<file path="src/rtl/dmem_pkg.sv">
// -----------------------------------------------------------------------------
// dmem_pkg
// Shared definitions for the data-memory arbiter: FSM state encoding, default
// RAM geometry and the port index constants used to record which requester
// owns the current transaction.
// -----------------------------------------------------------------------------
package dmem_pkg;

    // Default RAM geometry (word address / data width).
    localparam int DMEM_ADDR_W = 8;
    localparam int DMEM_DATA_W = 16;

    // Requester indices, also the encoding of the grant / last-grant bits.
    localparam logic PORT_CPU = 1'b0;
    localparam logic PORT_LDR = 1'b1;

    // One transaction walks IDLE -> ISSUE -> WAIT -> ACK -> IDLE.
    typedef enum logic [1:0] {
        ST_IDLE  = 2'd0,
        ST_ISSUE = 2'd1,
        ST_WAIT  = 2'd2,
        ST_ACK   = 2'd3
    } dmem_state_t;

endpackage

</file>
<file path="src/rtl/dmem_arb_pick.sv">
// -----------------------------------------------------------------------------
// dmem_arb_pick
// Combinational winner select between the CPU port (0) and the loader port (1).
//
// Build option:
//   DMEM_ARB_RR_EN defined   : round-robin; on a tie the port not granted last
//                              wins. Adds the last_gnt input.
//   DMEM_ARB_RR_EN undefined : fixed priority, port 0 always wins a tie.
//
// Ports:
//   req0, req1  in  : requests from port 0 / port 1
//   last_gnt    in  : port granted most recently (round-robin build only)
//   any_req     out : at least one request is pending
//   win         out : winning port index (meaningful only when any_req = 1)
// -----------------------------------------------------------------------------
module dmem_arb_pick
    import dmem_pkg::*;
(
    input  logic req0,
    input  logic req1,
`ifdef DMEM_ARB_RR_EN
    input  logic last_gnt,
`endif
    output logic any_req,
    output logic win
);

    always_comb begin
        any_req = req0 | req1;
`ifdef DMEM_ARB_RR_EN
        // A lone request always wins; only a tie consults the history.
        if (req0 && req1) begin
            win = ~last_gnt;
        end else if (req1) begin
            win = PORT_LDR;
        end else begin
            win = PORT_CPU;
        end
`else
        win = req0 ? PORT_CPU : PORT_LDR;
`endif
    end

endmodule

</file>
<file path="src/rtl/dmem_arbiter.sv">
// -----------------------------------------------------------------------------
// dmem_arbiter
// Shares the single-port data RAM between the CPU data port (port 0) and the
// program/IO loader (port 1). Each requester holds req/we/addr/wdata until its
// one-cycle ack. The arbiter registers the winner's address, data and write
// enable toward the RAM, waits out the RAM's one-cycle registered read latency
// and captures the RAM output into rdata. Writes also return the written word
// (the RAM reads new data during a write).
//
// Build option: DMEM_ARB_RR_EN selects round-robin arbitration (see
// dmem_arb_pick); without it port 0 has fixed priority and no last-grant
// register exists.
//
// Ports:
//   clock, reset           : rising-edge clock, synchronous active-high reset
//   req0/1, we0/1          : request and write flag per port
//   addr0/1, wdata0/1      : word address and write data per port
//   ack0/1                 : one-cycle completion pulse per port
//   rdata                  : read data, valid in the ack cycle (shared)
//   busy                   : transaction in flight (FSM not in IDLE)
//   ram_address/data/wren  : registered drive to the RAM
//   ram_q                  : RAM output, valid one cycle after the address
// -----------------------------------------------------------------------------
module dmem_arbiter
    import dmem_pkg::*;
#(
    parameter int ADDR_W = DMEM_ADDR_W,
    parameter int DATA_W = DMEM_DATA_W
) (
    input  logic              clock,
    input  logic              reset,

    input  logic              req0,
    input  logic              we0,
    input  logic [ADDR_W-1:0] addr0,
    input  logic [DATA_W-1:0] wdata0,

    input  logic              req1,
    input  logic              we1,
    input  logic [ADDR_W-1:0] addr1,
    input  logic [DATA_W-1:0] wdata1,

    output logic              ack0,
    output logic              ack1,
    output logic [DATA_W-1:0] rdata,
    output logic              busy,

    output logic [ADDR_W-1:0] ram_address,
    output logic [DATA_W-1:0] ram_data,
    output logic              ram_wren,
    input  logic [DATA_W-1:0] ram_q
);

    dmem_state_t       state_q, state_d;
    logic              gnt_q, gnt_d;
    logic [ADDR_W-1:0] ram_address_q, ram_address_d;
    logic [DATA_W-1:0] ram_data_q, ram_data_d;
    logic              ram_wren_q, ram_wren_d;
    logic [DATA_W-1:0] rdata_q, rdata_d;

    logic any_req;
    logic win;

`ifdef DMEM_ARB_RR_EN
    logic last_gnt_q, last_gnt_d;
`endif

    dmem_arb_pick u_pick (
        .req0     (req0),
        .req1     (req1),
`ifdef DMEM_ARB_RR_EN
        .last_gnt (last_gnt_q),
`endif
        .any_req  (any_req),
        .win      (win)
    );

    // -------------------------------------------------------------------------
    // Next-state logic
    // -------------------------------------------------------------------------
    always_comb begin
        // NOTE: every signal gets its hold value first so no path through the
        // case below can leave one unassigned and infer a latch.
        state_d       = state_q;
        gnt_d         = gnt_q;
        ram_address_d = ram_address_q;
        ram_data_d    = ram_data_q;
        ram_wren_d    = ram_wren_q;
        rdata_d       = rdata_q;
`ifdef DMEM_ARB_RR_EN
        last_gnt_d    = last_gnt_q;
`endif

        case (state_q)
            ST_IDLE: begin
                // Requests are only looked at here; a losing request simply
                // stays high and wins a later pass through IDLE.
                if (any_req) begin
                    state_d       = ST_ISSUE;
                    gnt_d         = win;
                    ram_address_d = (win == PORT_LDR) ? addr1  : addr0;
                    ram_data_d    = (win == PORT_LDR) ? wdata1 : wdata0;
                    ram_wren_d    = (win == PORT_LDR) ? we1    : we0;
`ifdef DMEM_ARB_RR_EN
                    last_gnt_d    = win;
`endif
                end
            end
            ST_ISSUE: begin
                // The RAM takes the address (and any write) on the edge ending
                // this cycle; drop wren so a write lasts exactly one cycle.
                ram_wren_d = 1'b0;
                state_d    = ST_WAIT;
            end
            ST_WAIT: begin
                // ram_q now reflects the held address, including for writes.
                rdata_d = ram_q;
                state_d = ST_ACK;
            end
            ST_ACK: begin
                state_d = ST_IDLE;
            end
            default: begin
                state_d = ST_IDLE;
            end
        endcase
    end

    // -------------------------------------------------------------------------
    // State registers
    // -------------------------------------------------------------------------
    // NOTE: sequential state uses non-blocking assignments so every flop
    // samples its _d value from before this edge, independent of order.
    // A write already registered into ram_wren_q still reaches the RAM on the
    // reset edge, since the RAM samples the pre-edge value; clearing it here
    // only stops any further write.
    always_ff @(posedge clock) begin
        if (reset) begin
            state_q       <= ST_IDLE;
            gnt_q         <= PORT_CPU;
            ram_address_q <= '0;
            ram_data_q    <= '0;
            ram_wren_q    <= 1'b0;
            rdata_q       <= '0;
`ifdef DMEM_ARB_RR_EN
            // Port 1 marked as last grant so port 0 wins the first tie.
            last_gnt_q    <= PORT_LDR;
`endif
        end else begin
            state_q       <= state_d;
            gnt_q         <= gnt_d;
            ram_address_q <= ram_address_d;
            ram_data_q    <= ram_data_d;
            ram_wren_q    <= ram_wren_d;
            rdata_q       <= rdata_d;
`ifdef DMEM_ARB_RR_EN
            last_gnt_q    <= last_gnt_d;
`endif
        end
    end

    // -------------------------------------------------------------------------
    // Outputs
    // -------------------------------------------------------------------------
    // Acks decode straight from registered state, so they are one cycle wide
    // and mutually exclusive by construction.
    assign ack0        = (state_q == ST_ACK) && (gnt_q == PORT_CPU);
    assign ack1        = (state_q == ST_ACK) && (gnt_q == PORT_LDR);
    assign busy        = (state_q != ST_IDLE);
    assign rdata       = rdata_q;
    assign ram_address = ram_address_q;
    assign ram_data    = ram_data_q;
    assign ram_wren    = ram_wren_q;

endmodule

</file>
<file path="config.mk">
export PLATFORM = asap7
export DESIGN_NAME = dmem_arbiter
export DESIGN_NICKNAME = d
export VERILOG_FILES = /design/src/rtl/dmem_pkg.sv /design/src/rtl/dmem_arb_pick.sv /design/src/rtl/dmem_arbiter.sv
export SDC_FILE = /design/constraint.sdc
export NUM_CORES = 1
export LEC_CHECK = 0
export BUFFER_PORTS_ARGS = -buffer_cell BUFx2_ASAP7_75t_R
export CELL_PAD_IN_SITES_DETAIL_PLACEMENT = 1
export CELL_PAD_IN_SITES_GLOBAL_PLACEMENT = 2
export CORE_MARGIN = 1.5
export CORE_UTILIZATION = 26
export CORNER = WC
export DETAILED_ROUTE_END_ITERATION = 10
export PLACE_DENSITY_LB_ADDON = 0.1
export SLEW_MARGIN = 40
export SYNTH_ARGS = -nofsm -noshare
export SYNTH_HDL_FRONTEND = slang
export SYNTH_SLANG_ARGS = --single-unit
</file>
<file path="constraint.sdc">
# times in ps, capacitances in fF
create_clock -name clock -period 290 [get_ports clock]
set_input_delay 29 -clock clock [delete_from_list [all_inputs] [get_ports clock]]
set_output_delay 29 -clock clock [all_outputs]
set_load 2 [all_outputs]
</file>
==> results.yml, run 1 <==
worst_setup_path:
  crit_type: "flip-flop to output pin"
  critical_path_required_ps: 261
  crit_path_max_fanout: 4
  reg2reg_depth: 5
  end_kind: "output pin"
  timing.rr.end: "ram_data[7]"
  critical_path.endpoint: "ack1"
  cp-start-kind: "flip-flop"
  reg2reg_slack_ps: -46
  worstPathArrival_ps: 320
  reg2reg_from: "state_q[1]"
  critical_path.startpoint: "state_q[1]"
synthesis:
  synth-main-ff-cell: "DFFHQNx1"
  syn_avg_cell_area_um2: 0.1185
  ys_warn_count: 1
  synthCells: 297
  yosysMostFrequentCell: "INVx1"
  synth_common_cells: "INVx1, DFFHQNx1, OA211x2"
  synth_area_leaders: "DFFHQNx1, OA211x2, BUFx6f"
  ys_seq_elements: 44
  async_reset_ff_share_pct: 0
  yosysTopAreaCell: "DFFHQNx1"
  ys_types: 16
  synth_top_area_share_pct: 36.45
  synth-seq-area-share_pct: 36.45
  synth_nets: 367
  netlist_area_um2: 35.20
finish:
  postLayoutCoreUtil_pct: 33.03
  diodes: 0
  syn_to_final_growth_pct: 23.57
  layout-drive-gt1-share_pct: 63.97
  final_cell_count_no_fill: 467
  finish.net_count: 452
  fillCellCount: 847
  design_area_um2: 43.49
sta:
  period_needed_ps: 349.2
  max_clock_freq_mhz: 2864
  hold_viol_final: 0
  slew_headroom_pct: 65.18
  min_period_over_period_pct: 120.4
  worst_slew_pin_slew_ps: 111.4
  rsz0062_at_grt: "yes"
  skew_ps: 4.836
  final.setup.worst_slack_ps: -59.21
  slew_viol_final: 0
  whs_ps: 9.412
  setup_viol: 27
routing:
  viasPerCell: 5.507
  drtIter0Drc: 42
  wl_per_cell_um: 1.921
  m3_length_um: 388
  m2_length_um: 350
  drt_pass1_iterations: 2
  ant_nets: 0
  wl_m4_um: 87
  via_count: 2572
  wl_um: 897
  route.detailed.drc: 0
clocking:
  insertion_delay_ps: 82
  cts_tree: "built"
  ctsLongestPathBuffers: 2
  cts_buffers: 5
  clk_pin_slew_ps: 39
  clock_sinks: 44
  cts_max_level: 2
  root_buffer: "BUFx4"
place:
  dpl.hpwl_um: 697.5
  place.gp.congestion: 0.5198
  portBuffers: 113
  dp.cells: 449
  dpl_cell_area_um2: 41.25
  dp_slack_ps: -14.47
floorplan:
  fp.dieArea_um2: 214.2
  placementRows: 42
  start_util_pct: 26.73
  top_level_ports: 114
  core_um2: 131.7
  die_y_um: 14.63
  die_x_um: 14.63
hold_path:
  min_path_type: "input pin to flip-flop"
  whs_path_depth: 3
status:
  status: "finished, violations left"
  violations: "setup timing"
global_routing:
  grt_pass1_wl_mm: 1.359
  grt_pass1_vias: 2650
  gr-total-overflow: 0
  grt_start_max_net_pins: 27
  grt.total_usage_pct: 5.143
power:
  swShare_pct: 27.18
  p_clk_share_pct: 21.6
  p_seq_share_pct: 45.0
  power_frac_comb_pct: 33.4
  peakVddDrop_uv: 2202
  cellInternalPower_w: 0.0002690
  p_leak_nw: 553.2
  powerDensity_mw_per_mm2: 8511
  switching_power_w: 0.0001006
job:
  drv_cap: 0
state kept, by name (all words and copies together) (netlist names):
| signal | flops |
|---|---|
| state_q | 2 |
| rdata | 16 |
| gnt_q | 1 |
| ram_address | 8 |
| ram_wren | 1 |
| ram_data | 16 |
power by group through the flow:
stage          combinational (W)   clock, W  sequential (W)
6_report                0.000124  0.0000799        0.000167
5_1_grt                 0.000131  0.0000866        0.000167
4_1_cts                 0.000125  0.0000823        0.000167
3_5_place_dp            0.000117          0        0.000173
3_3_place_gp            0.000117          0        0.000172
2_1_floorplan           0.000105          0        0.000172
logic make-up (layout without fill, tap and decap cells):
logic type             after synthesis  in the layout  share of synthesized area (%)
AO/OA/AOI/OAI                       72             72                          21.75
AND/OR/NAND/NOR                     73             73                          18.56
flip-flops                          44             44                          36.45
buffers and inverters              108            194                          23.24
layout make-up:
cell class	count	area, um^2	share of cell area (%)
tap	84	2.449	5.632
inverter	48	2.158	4.961
timing repair buffer	138	11.01	25.31
sequential	44	12.83	29.50
clock buffer	8	0.7727	1.777
multi-input combinational	145	14.27	32.82
worst min path at each step:
stage                     start          to
after global placement    reset  state_q[0]
after floorplan           reset  state_q[0]
after detailed placement  reset  state_q[0]
after global routing        we1    ram_wren
final                       we1    ram_wren
after CTS                   we1    ram_wren
metal layers:
metal / track usage, % / share of wire (%) / vias up
M7: 0 / 0 / -
M5: 2.768 / 7.9 / 0
M3: 9.861 / 43 / 141
M1: - / - / 1088
M2: 9.955 / 39 / 1280
M4: 2.742 / 9.7 / 63
M6: 0 / 0 / 0
critical path: stages (launching register included):
cell	delay (ps)
DFFHQNx1	86
BUFx3	38
BUFx6f	27
OR3x1	43
INVx1	14
BUFx3	28
timing repair:
action,CTS,global route
endpoints found under the setup margin,44,43
cloned,2,0
pin swaps,1,0
endpoints found under the hold margin,2,0
setup buffers,4,1
hold buffers,3,0
resized for setup,24,2
cells in the final DEF, fill, tap and decap left out:
master	synthesis	layout
NOR2x1	2	2
OR3x1	18	18
OR2x2	19	19
AND3x1	1	1
INVx2	0	4
OR2x4	5	5
AO32x1	1	1
BUFx2	35	123
BUFx4	0	5
AOI211x1	1	1
AND2x6	0	1
AND2x2	28	27
BUFx6f	23	9
BUFx12f	0	1
OA21x2	1	1
DFFHQNx1	44	44
BUFx3	2	7
INVx1	48	44
AO21x1	27	27
OA211x2	42	42
BUFx4f	0	1
per-stage QoR:
step,power [W],TNS (ps)
floorplan,0.0002771,-1149
global placement,0.0002894,-60.46
detailed placement,0.0002898,-198.7
CTS,0.0003743,-996.8
global route,0.0003853,-1196
finish,0.0003702,-938.1
Power figures use the tool's default switching activity.
==> run 2: changes to the inputs <==
--- a/config.mk
+++ b/config.mk
@@ -5,13 +5,14 @@
 export SDC_FILE = /design/constraint.sdc
 export NUM_CORES = 1
 export LEC_CHECK = 0
-export BUFFER_PORTS_ARGS = -buffer_cell BUFx2_ASAP7_75t_R
+export ABC_AREA = 1
 export CELL_PAD_IN_SITES_DETAIL_PLACEMENT = 1
 export CELL_PAD_IN_SITES_GLOBAL_PLACEMENT = 2
 export CORE_MARGIN = 1.5
-export CORE_UTILIZATION = 26
+export CORE_UTILIZATION = 40
 export CORNER = WC
 export DETAILED_ROUTE_END_ITERATION = 10
+export DONT_BUFFER_PORTS = 1
 export PLACE_DENSITY_LB_ADDON = 0.1
 export SLEW_MARGIN = 40
 export SYNTH_ARGS = -nofsm -noshare
==> constraint.sdc (replaced) <==
# times in ps, capacitances in fF
create_clock -name clock -period 422 [get_ports clock]
set_input_delay 42.2 -clock clock [delete_from_list [all_inputs] [get_ports clock]]
set_output_delay 42.2 -clock clock [all_outputs]
set_load 2 [all_outputs]
==> run 2 against run 1 <==
  * The run now ends clean
  * Worst setup slack improved by 86 ps
  * Flip-flop and latch count unchanged
  * Synthesized cell count unchanged
  * Synthesized area increased by 3.6%
  * Routed wire length decreased by 13%
  * Register-to-register slack improved by 120 ps
  * Clock skew increased by 2.6 ps
  * Power decreased by 35%
==> results.yml, run 2 <==
status:
  status: "finished, final reports clean"
clocking:
  cts_tree: "built"
  clk_pin_slew_ps: 58
  clock_sinks: 44
  cts_buffers: 5
  cts_setup_buffers: 0
  root_buffer: "BUFx2"
  cts_max_level: 2
  insertion_delay_ps: 79
  ctsLongestPathBuffers: 2
worst_setup_path:
  critPathMaxStageDelay_ps: 115
  reg2reg_from: "state_q[0]"
  critical_path_required_ps: 380
  worstPathArrival_ps: 353
  timing.rr.end: "ram_data[14]"
  crit_family: "flip-flops"
  crit_type: "flip-flop to output pin"
  cp-start-kind: "flip-flop"
  crit_chain: "INVx2, NAND2x1, NOR2x1"
  end_kind: "output pin"
  reg2reg_slack_ps: 73
  crit_path_max_fanout: 18
  cp_slowest_cell: "DFFHQNx1"
  reg2reg_depth: 5
  worst-path-buf-inv: 1
place:
  dpl.hpwl_um: 592.4
  portBuffers: 0
  place.gp.congestion: 0.4988
synthesis:
  synth_comb_area_leader: "simple AND/OR/NAND/NOR gates"
  ys_seq_elements: 44
  yosysMostFrequentCell: "INVx1"
  yosys.area_share.simple_pct: 31.89
  synth_top_area_share_pct: 35.17
  async_reset_ff_share_pct: 0
  synth-seq-area-share_pct: 35.17
  synth_fa_ha_area_share_pct: 0
  synth-main-ff-cell: "DFFHQNx1"
  yosysTopAreaCell: "DFFHQNx1"
  ys_types: 20
  synth_compound_area_share_pct: 21.34
  syn_avg_cell_area_um2: 0.1228
  synthCells: 297
  synth_common_cells: "INVx1, AND2x2, DFFHQNx1"
  netlist_area_um2: 36.48
  synthXorXnorAreaFrac_pct: 0
  ys_warn_count: 1
  synth_area_leaders: "DFFHQNx1, AND2x2, NOR2x2"
  synth_nets: 367
routing:
  ant_nets: 0
  drtIter0Drc: 29
  wl_per_cell_um: 1.903
  via_count: 2418
  drt_pass1_iterations: 4
  route.detailed.drc: 0
  viasPerCell: 5.883
  wl_um: 782
sta:
  slew_headroom_pct: 59.13
  hold_viol_final: 0
  fin_tns_setup_ps: 0
  skew_ps: 7.388
  slew_viol_final: 0
  max_clock_freq_mhz: 2530
  period_needed_ps: 395.3
  setup_viol: 0
  rsz0062_at_grt: "no"
  min_period_over_period_pct: 93.66
  worst_slew_pin_slew_ps: 130.8
finish:
  finish.net_count: 413
  layout_commonest_cell: "BUFx2"
  layout_common_cells: "BUFx2, INVx1, AND2x2, DFFHQNx1"
  layout-drive-gt1-share_pct: 42.86
  syn_to_final_growth_pct: 14.03
  diodes: 0
  fillCellCount: 611
global_routing:
  grt_pass1_wl_mm: 1.213
  grt_pass1_vias: 2434
  grt.total_usage_pct: 5.899
  gr-total-overflow: 0
  grt_start_max_net_pins: 51
hold_path:
  hold_end: "ram_data[9]"
  min_path_type: "input pin to flip-flop"
  whs_path_depth: 4
  min_from: "wdata0[9]"
power:
  p_clk_share_pct: 18.9
  power_frac_comb_pct: 33.3
  peakVddDrop_uv: 1798
  swShare_pct: 32.31
  power_w: 0.0002404
  p_leak_nw: 463.0
  powerDensity_mw_per_mm2: 5778
  switching_power_w: 0.00007765
  p_seq_share_pct: 47.8
  cellInternalPower_w: 0.0001623
floorplan:
  die_x_um: 12.55
  top_level_ports: 114
  die_y_um: 12.55
  core_um2: 87.25
  start_util_pct: 41.81
  fp.dieArea_um2: 157.5
  placementRows: 34
job:
  drv_cap: 0
==> run 2: cell count changes in the layout (fill, tap and decap cells not counted), moves of 16 or more <==
cell / previous run / this run
BUFx2: 123 / 62
OA211x2: 42 / 1
AOI21x1: 0 / 26
OAI21x1: 0 / 26
NOR2x2: 0 / 24
OR2x2: 19 / 0
AND2x2: 27 / 44
AND3x1: 1 / 17
==> run 2: cell type report <==
class                      count  area [um^2]  share of cell area (%)
tap                           68        1.983                   4.767
inverter                      48        2.172                   5.223
sequential                    44        12.83                   30.84
timing repair buffer          60        4.593                   11.04
clock buffer                   7       0.5978                   1.437
multi-input combinational    184        19.42                   46.69
==> run 2: logic make-up (layout without fill, tap and decap cells) <==
group / Yosys count / after routing
flip-flops: 44 / 44
buffers and inverters: 69 / 115
AND/OR/NAND/NOR: 113 / 113
AO/OA/AOI/OAI: 71 / 71
==> run 2: worst max-delay path by stage <==
stage / from / end / slack, ps / depth (start not counted)
final: state_q[0] / ack0 / 27 / 3
after global routing: state_q[0] / ack0 / 2 / 3
after CTS: state_q[0] / ack0 / 21 / 3
after detailed placement: state_q[0] / ram_data[15] / 81 / 5
after global placement: state_q[0] / ram_address[2] / 85 / 5
after floorplan: state_q[0] / ram_address[3] / 119 / 6
==> run 2: per-stage QoR <==
| stage | util [%] | hold slack [ps] | setup slack, ps | instances | area, um^2 |
|---|---|---|---|---|---|
| finish | 47.68 | 6.758 | 26.75 | 411 | 41.60 |
| global route | 47.68 | 0.01429 | 1.908 | 411 | 41.60 |
| CTS | 46.84 | 0.4896 | 21.14 | 401 | 40.87 |
| detailed placement | 42.56 | 34.26 | 80.64 | 351 | 37.14 |
| global placement | 42.56 | 34.11 | 85.17 | 351 | 37.14 |
| floorplan | - | 33.52 | 118.7 | 297 | 36.48 |
==> run 2: power groups by stage <==
stage | Sequential [W] | Clock [W] | Combinational, W
after global placement | 0.000119 | 0 | 0.0000737
after detailed placement | 0.000119 | 0 | 0.0000743
after global routing | 0.000116 | 0.0000503 | 0.0000850
final | 0.000115 | 0.0000455 | 0.0000800
after floorplan | 0.000118 | 0 | 0.0000732
after CTS | 0.000115 | 0.0000474 | 0.0000804
==> run 2: timing repair <==
action / CTS / global route
hold endpoints to repair: 42 / 9
hold buffers: 43 / 10
gates resized for setup: 0 / 0
==> run 2: worst register-to-register path: stages (launching register included) <==
cell      delay [ps]
DFFHQNx1         116
NAND2x2           45
AOI21x1           26
BUFx6f            63
AND2x2            65
NOR2x2            14
==> run 2: per-layer routing <==
metal  up-vias  track usage (%)  wire length (um)
M1        1017                -                 -
M4          60            4.071               100
M7           -                0                 0
M2        1187            11.02               274
M5           0            3.067                66
M3         154            10.95               340
M6           0                0                 0
==> run 3: changes to the inputs <==
--- a/config.mk
+++ b/config.mk
@@ -9,7 +9,7 @@
 export CELL_PAD_IN_SITES_DETAIL_PLACEMENT = 1
 export CELL_PAD_IN_SITES_GLOBAL_PLACEMENT = 2
 export CORE_MARGIN = 1.5
-export CORE_UTILIZATION = 40
+export CORE_UTILIZATION = 39
 export CORNER = WC
 export DETAILED_ROUTE_END_ITERATION = 10
 export DONT_BUFFER_PORTS = 1
@@ -17,4 +17,6 @@
 export SLEW_MARGIN = 40
 export SYNTH_ARGS = -nofsm -noshare
 export SYNTH_HDL_FRONTEND = slang
+export SYNTH_HIERARCHICAL = 1
+export SYNTH_MINIMUM_KEEP_SIZE = 0
 export SYNTH_SLANG_ARGS = --single-unit
==> run 3 against run 2 <==
  * Maximum frequency up 3.8%
  * Flip-flop and latch count unchanged
  * Global-route usage about the same
  * Routed wire length down 3.6%
  * Critical path type is now flip-flop to flip-flop
  * Critical endpoint is now rdata[6]
==> results.yml, run 3 <==
synthesis:
  syn_avg_cell_area_um2: 0.1165
  synthCells: 305
  synth_area_leaders: "DFFHQNx1, OAI21x1, NOR2x1"
  ys_types: 22
  synth_top_area_share_pct: 36.10
  ys_warn_count: 33
  yosysMostFrequentCell: "INVx1"
  async_reset_ff_share_pct: 0
  ys_seq_elements: 44
  synth_common_cells: "INVx1, NOR2x1, OAI21x1"
  netlist_area_um2: 35.55
  synth-main-ff-cell: "DFFHQNx1"
  yosysTopAreaCell: "DFFHQNx1"
  synth_nets: 375
  synth-seq-area-share_pct: 36.10
status:
  status: "finished, final reports clean"
sta:
  max_clock_freq_mhz: 2627
  final.setup.worst_slack_ps: 41.35
  period_needed_ps: 380.6
  fin_tns_setup_ps: 0
  slew_headroom_pct: 49.06
  slew_viol_final: 0
  min_period_over_period_pct: 90.20
  hold_viol_final: 0
  worst_slew_pin_slew_ps: 163.0
  rsz0062_at_grt: "no"
  setup_viol: 0
  skew_ps: 7.941
routing:
  wl_um: 754
  ant_nets: 0
  route.detailed.drc: 0
  via_count: 2495
  wl_per_cell_um: 1.654
  drtIter0Drc: 27
  drt_pass1_iterations: 2
  viasPerCell: 5.471
worst_setup_path:
  cp-start-kind: "flip-flop"
  cp.depth: 5
  critical_path.startpoint: "state_q[1]"
  crit_chain: "INVx2, NAND2x1, BUFx3, OA21x2, BUFx2"
  critical_path_required_ps: 485
  crit_path_max_fanout: 32
  end_kind: "flip-flop"
  cp_slowest_cell: "DFFHQNx1"
  worst-path-buf-inv: 3
  reg2reg_depth: 5
  timing.rr.end: "rdata[6]"
  reg2reg_from: "state_q[1]"
  crit_family: "buffers and inverters"
  reg2reg_slack_ps: 41
  crit_type: "flip-flop to flip-flop"
  critPathMaxStageDelay_ps: 129
  worstPathArrival_ps: 444
place:
  portBuffers: 0
  dp.cells: 359
  dpl.hpwl_um: 557.9
  place.gp.congestion: 0.5131
  dp_slack_ps: 76.29
global_routing:
  grt_pass1_vias: 2508
  gr-total-overflow: 0
  grt_pass1_wl_mm: 1.215
  grt_start_max_net_pins: 52
  grt.total_usage_pct: 5.869
clocking:
  cts_resized: 0
  insertion_delay_ps: 81
  cts_tree: "built"
  cts_max_level: 2
  clk_pin_slew_ps: 61
  cts_buffers: 5
  root_buffer: "BUFx2"
  clock_sinks: 44
  ctsLongestPathBuffers: 2
hold_path:
  min_path_type: "input pin to flip-flop"
  hold_end: "ram_data[8]"
  min_from: "wdata1[8]"
  whs_path_depth: 5
finish:
  layout_commonest_cell: "BUFx2"
  layout_common_cells: "BUFx2, INVx1, NOR2x1, OAI21x1, DFFHQNx1"
  postLayoutCoreUtil_pct: 50.58
  finish.net_count: 457
  layout-drive-gt1-share_pct: 32.22
  final_cell_count_no_fill: 456
  syn_to_final_growth_pct: 24.16
  diodes: 0
power:
  p_leak_nw: 496.6
  peakVddDrop_uv: 1560
  powerDensity_mw_per_mm2: 5710
floorplan:
  fp.dieArea_um2: 157.4
  die_y_um: 12.55
  top_level_ports: 114
  core_um2: 87.25
  die_x_um: 12.55
  start_util_pct: 40.74
  placementRows: 34
job:
  drv_cap: 0
[run 3: cell types whose count changed in the layout (fill, tap and decap cells not counted), moves of 23 or more]
cell / delta
AND2x2: -43
NOR2x2: -24
NAND2x1: +28
OAI21x1: +24
BUFx2: +29
NOR2x1: +48
INVx1: +23
[run 3: worst max-delay path by stage]
stage / endpoint
after CTS: ram_wren
after detailed placement: rdata[0]
final: rdata[6]
after global routing: rdata[13]
after global placement: rdata[0]
after floorplan: rdata[10]
[run 3: repair_timing]
item,4_1_cts,5_1_grt
hold buffers,83,2
setup buffers,0,0
hold endpoints to repair,42,5
[run 3: through the flow]
| stage | instance area, um^2 | hold WS [ps] | power, W |
|---|---|---|---|
| 3_5_place_dp | 35.97 | 37.85 | 0.0001823 |
| 4_1_cts | 42.91 | 4.843 | 0.0002527 |
| 3_3_place_gp | 35.97 | 37.63 | 0.0001820 |
| 5_1_grt | 44.13 | 2.403 | 0.0002621 |
| 6_report | 44.13 | 7.077 | 0.0002520 |
| 2_1_floorplan | 35.55 | 59.34 | 0.0001811 |
[run 3: worst min-delay path, delay by kind of cell]
kind | cells | cell delay (ps)
simple gates | 3 | 40
buf+inv | 1 | 26
compound gates | 1 | 11
[run 3: logic make-up (layout without fill, tap and decap cells)]
group,after synthesis,in the layout,synth area share [%]
buf+inv,90,173,14.85
compound gates,84,84,26.91
simple gates,87,87,22.15
flops,44,44,36.10
[run 3: per-layer routing]
metal / track usage, % / wire length (um)
M5: 3.447 / 66
M6: 0 / 0
M7: 0 / 0
M3: 11.01 / 330
M4: 3.183 / 74
M2: 11.28 / 283
[run 3: power breakdown]
group / switching (W) / internal [W] / total, W
Sequential: 0.00000498 / 0.000112 / 0.000117
Combinational: 0.0000442 / 0.0000317 / 0.0000763
Clock: 0.0000305 / 0.0000284 / 0.0000589
[run 3: area by class of cell]
class                   instances  area [um^2]
inverters                      72        3.295
multi-input cells             171        17.44
well taps                      68        1.983
repair buffers                 93        7.698
flip-flops and latches         44        12.83
clock buffers                   8       0.8894
fillers                       665        43.11
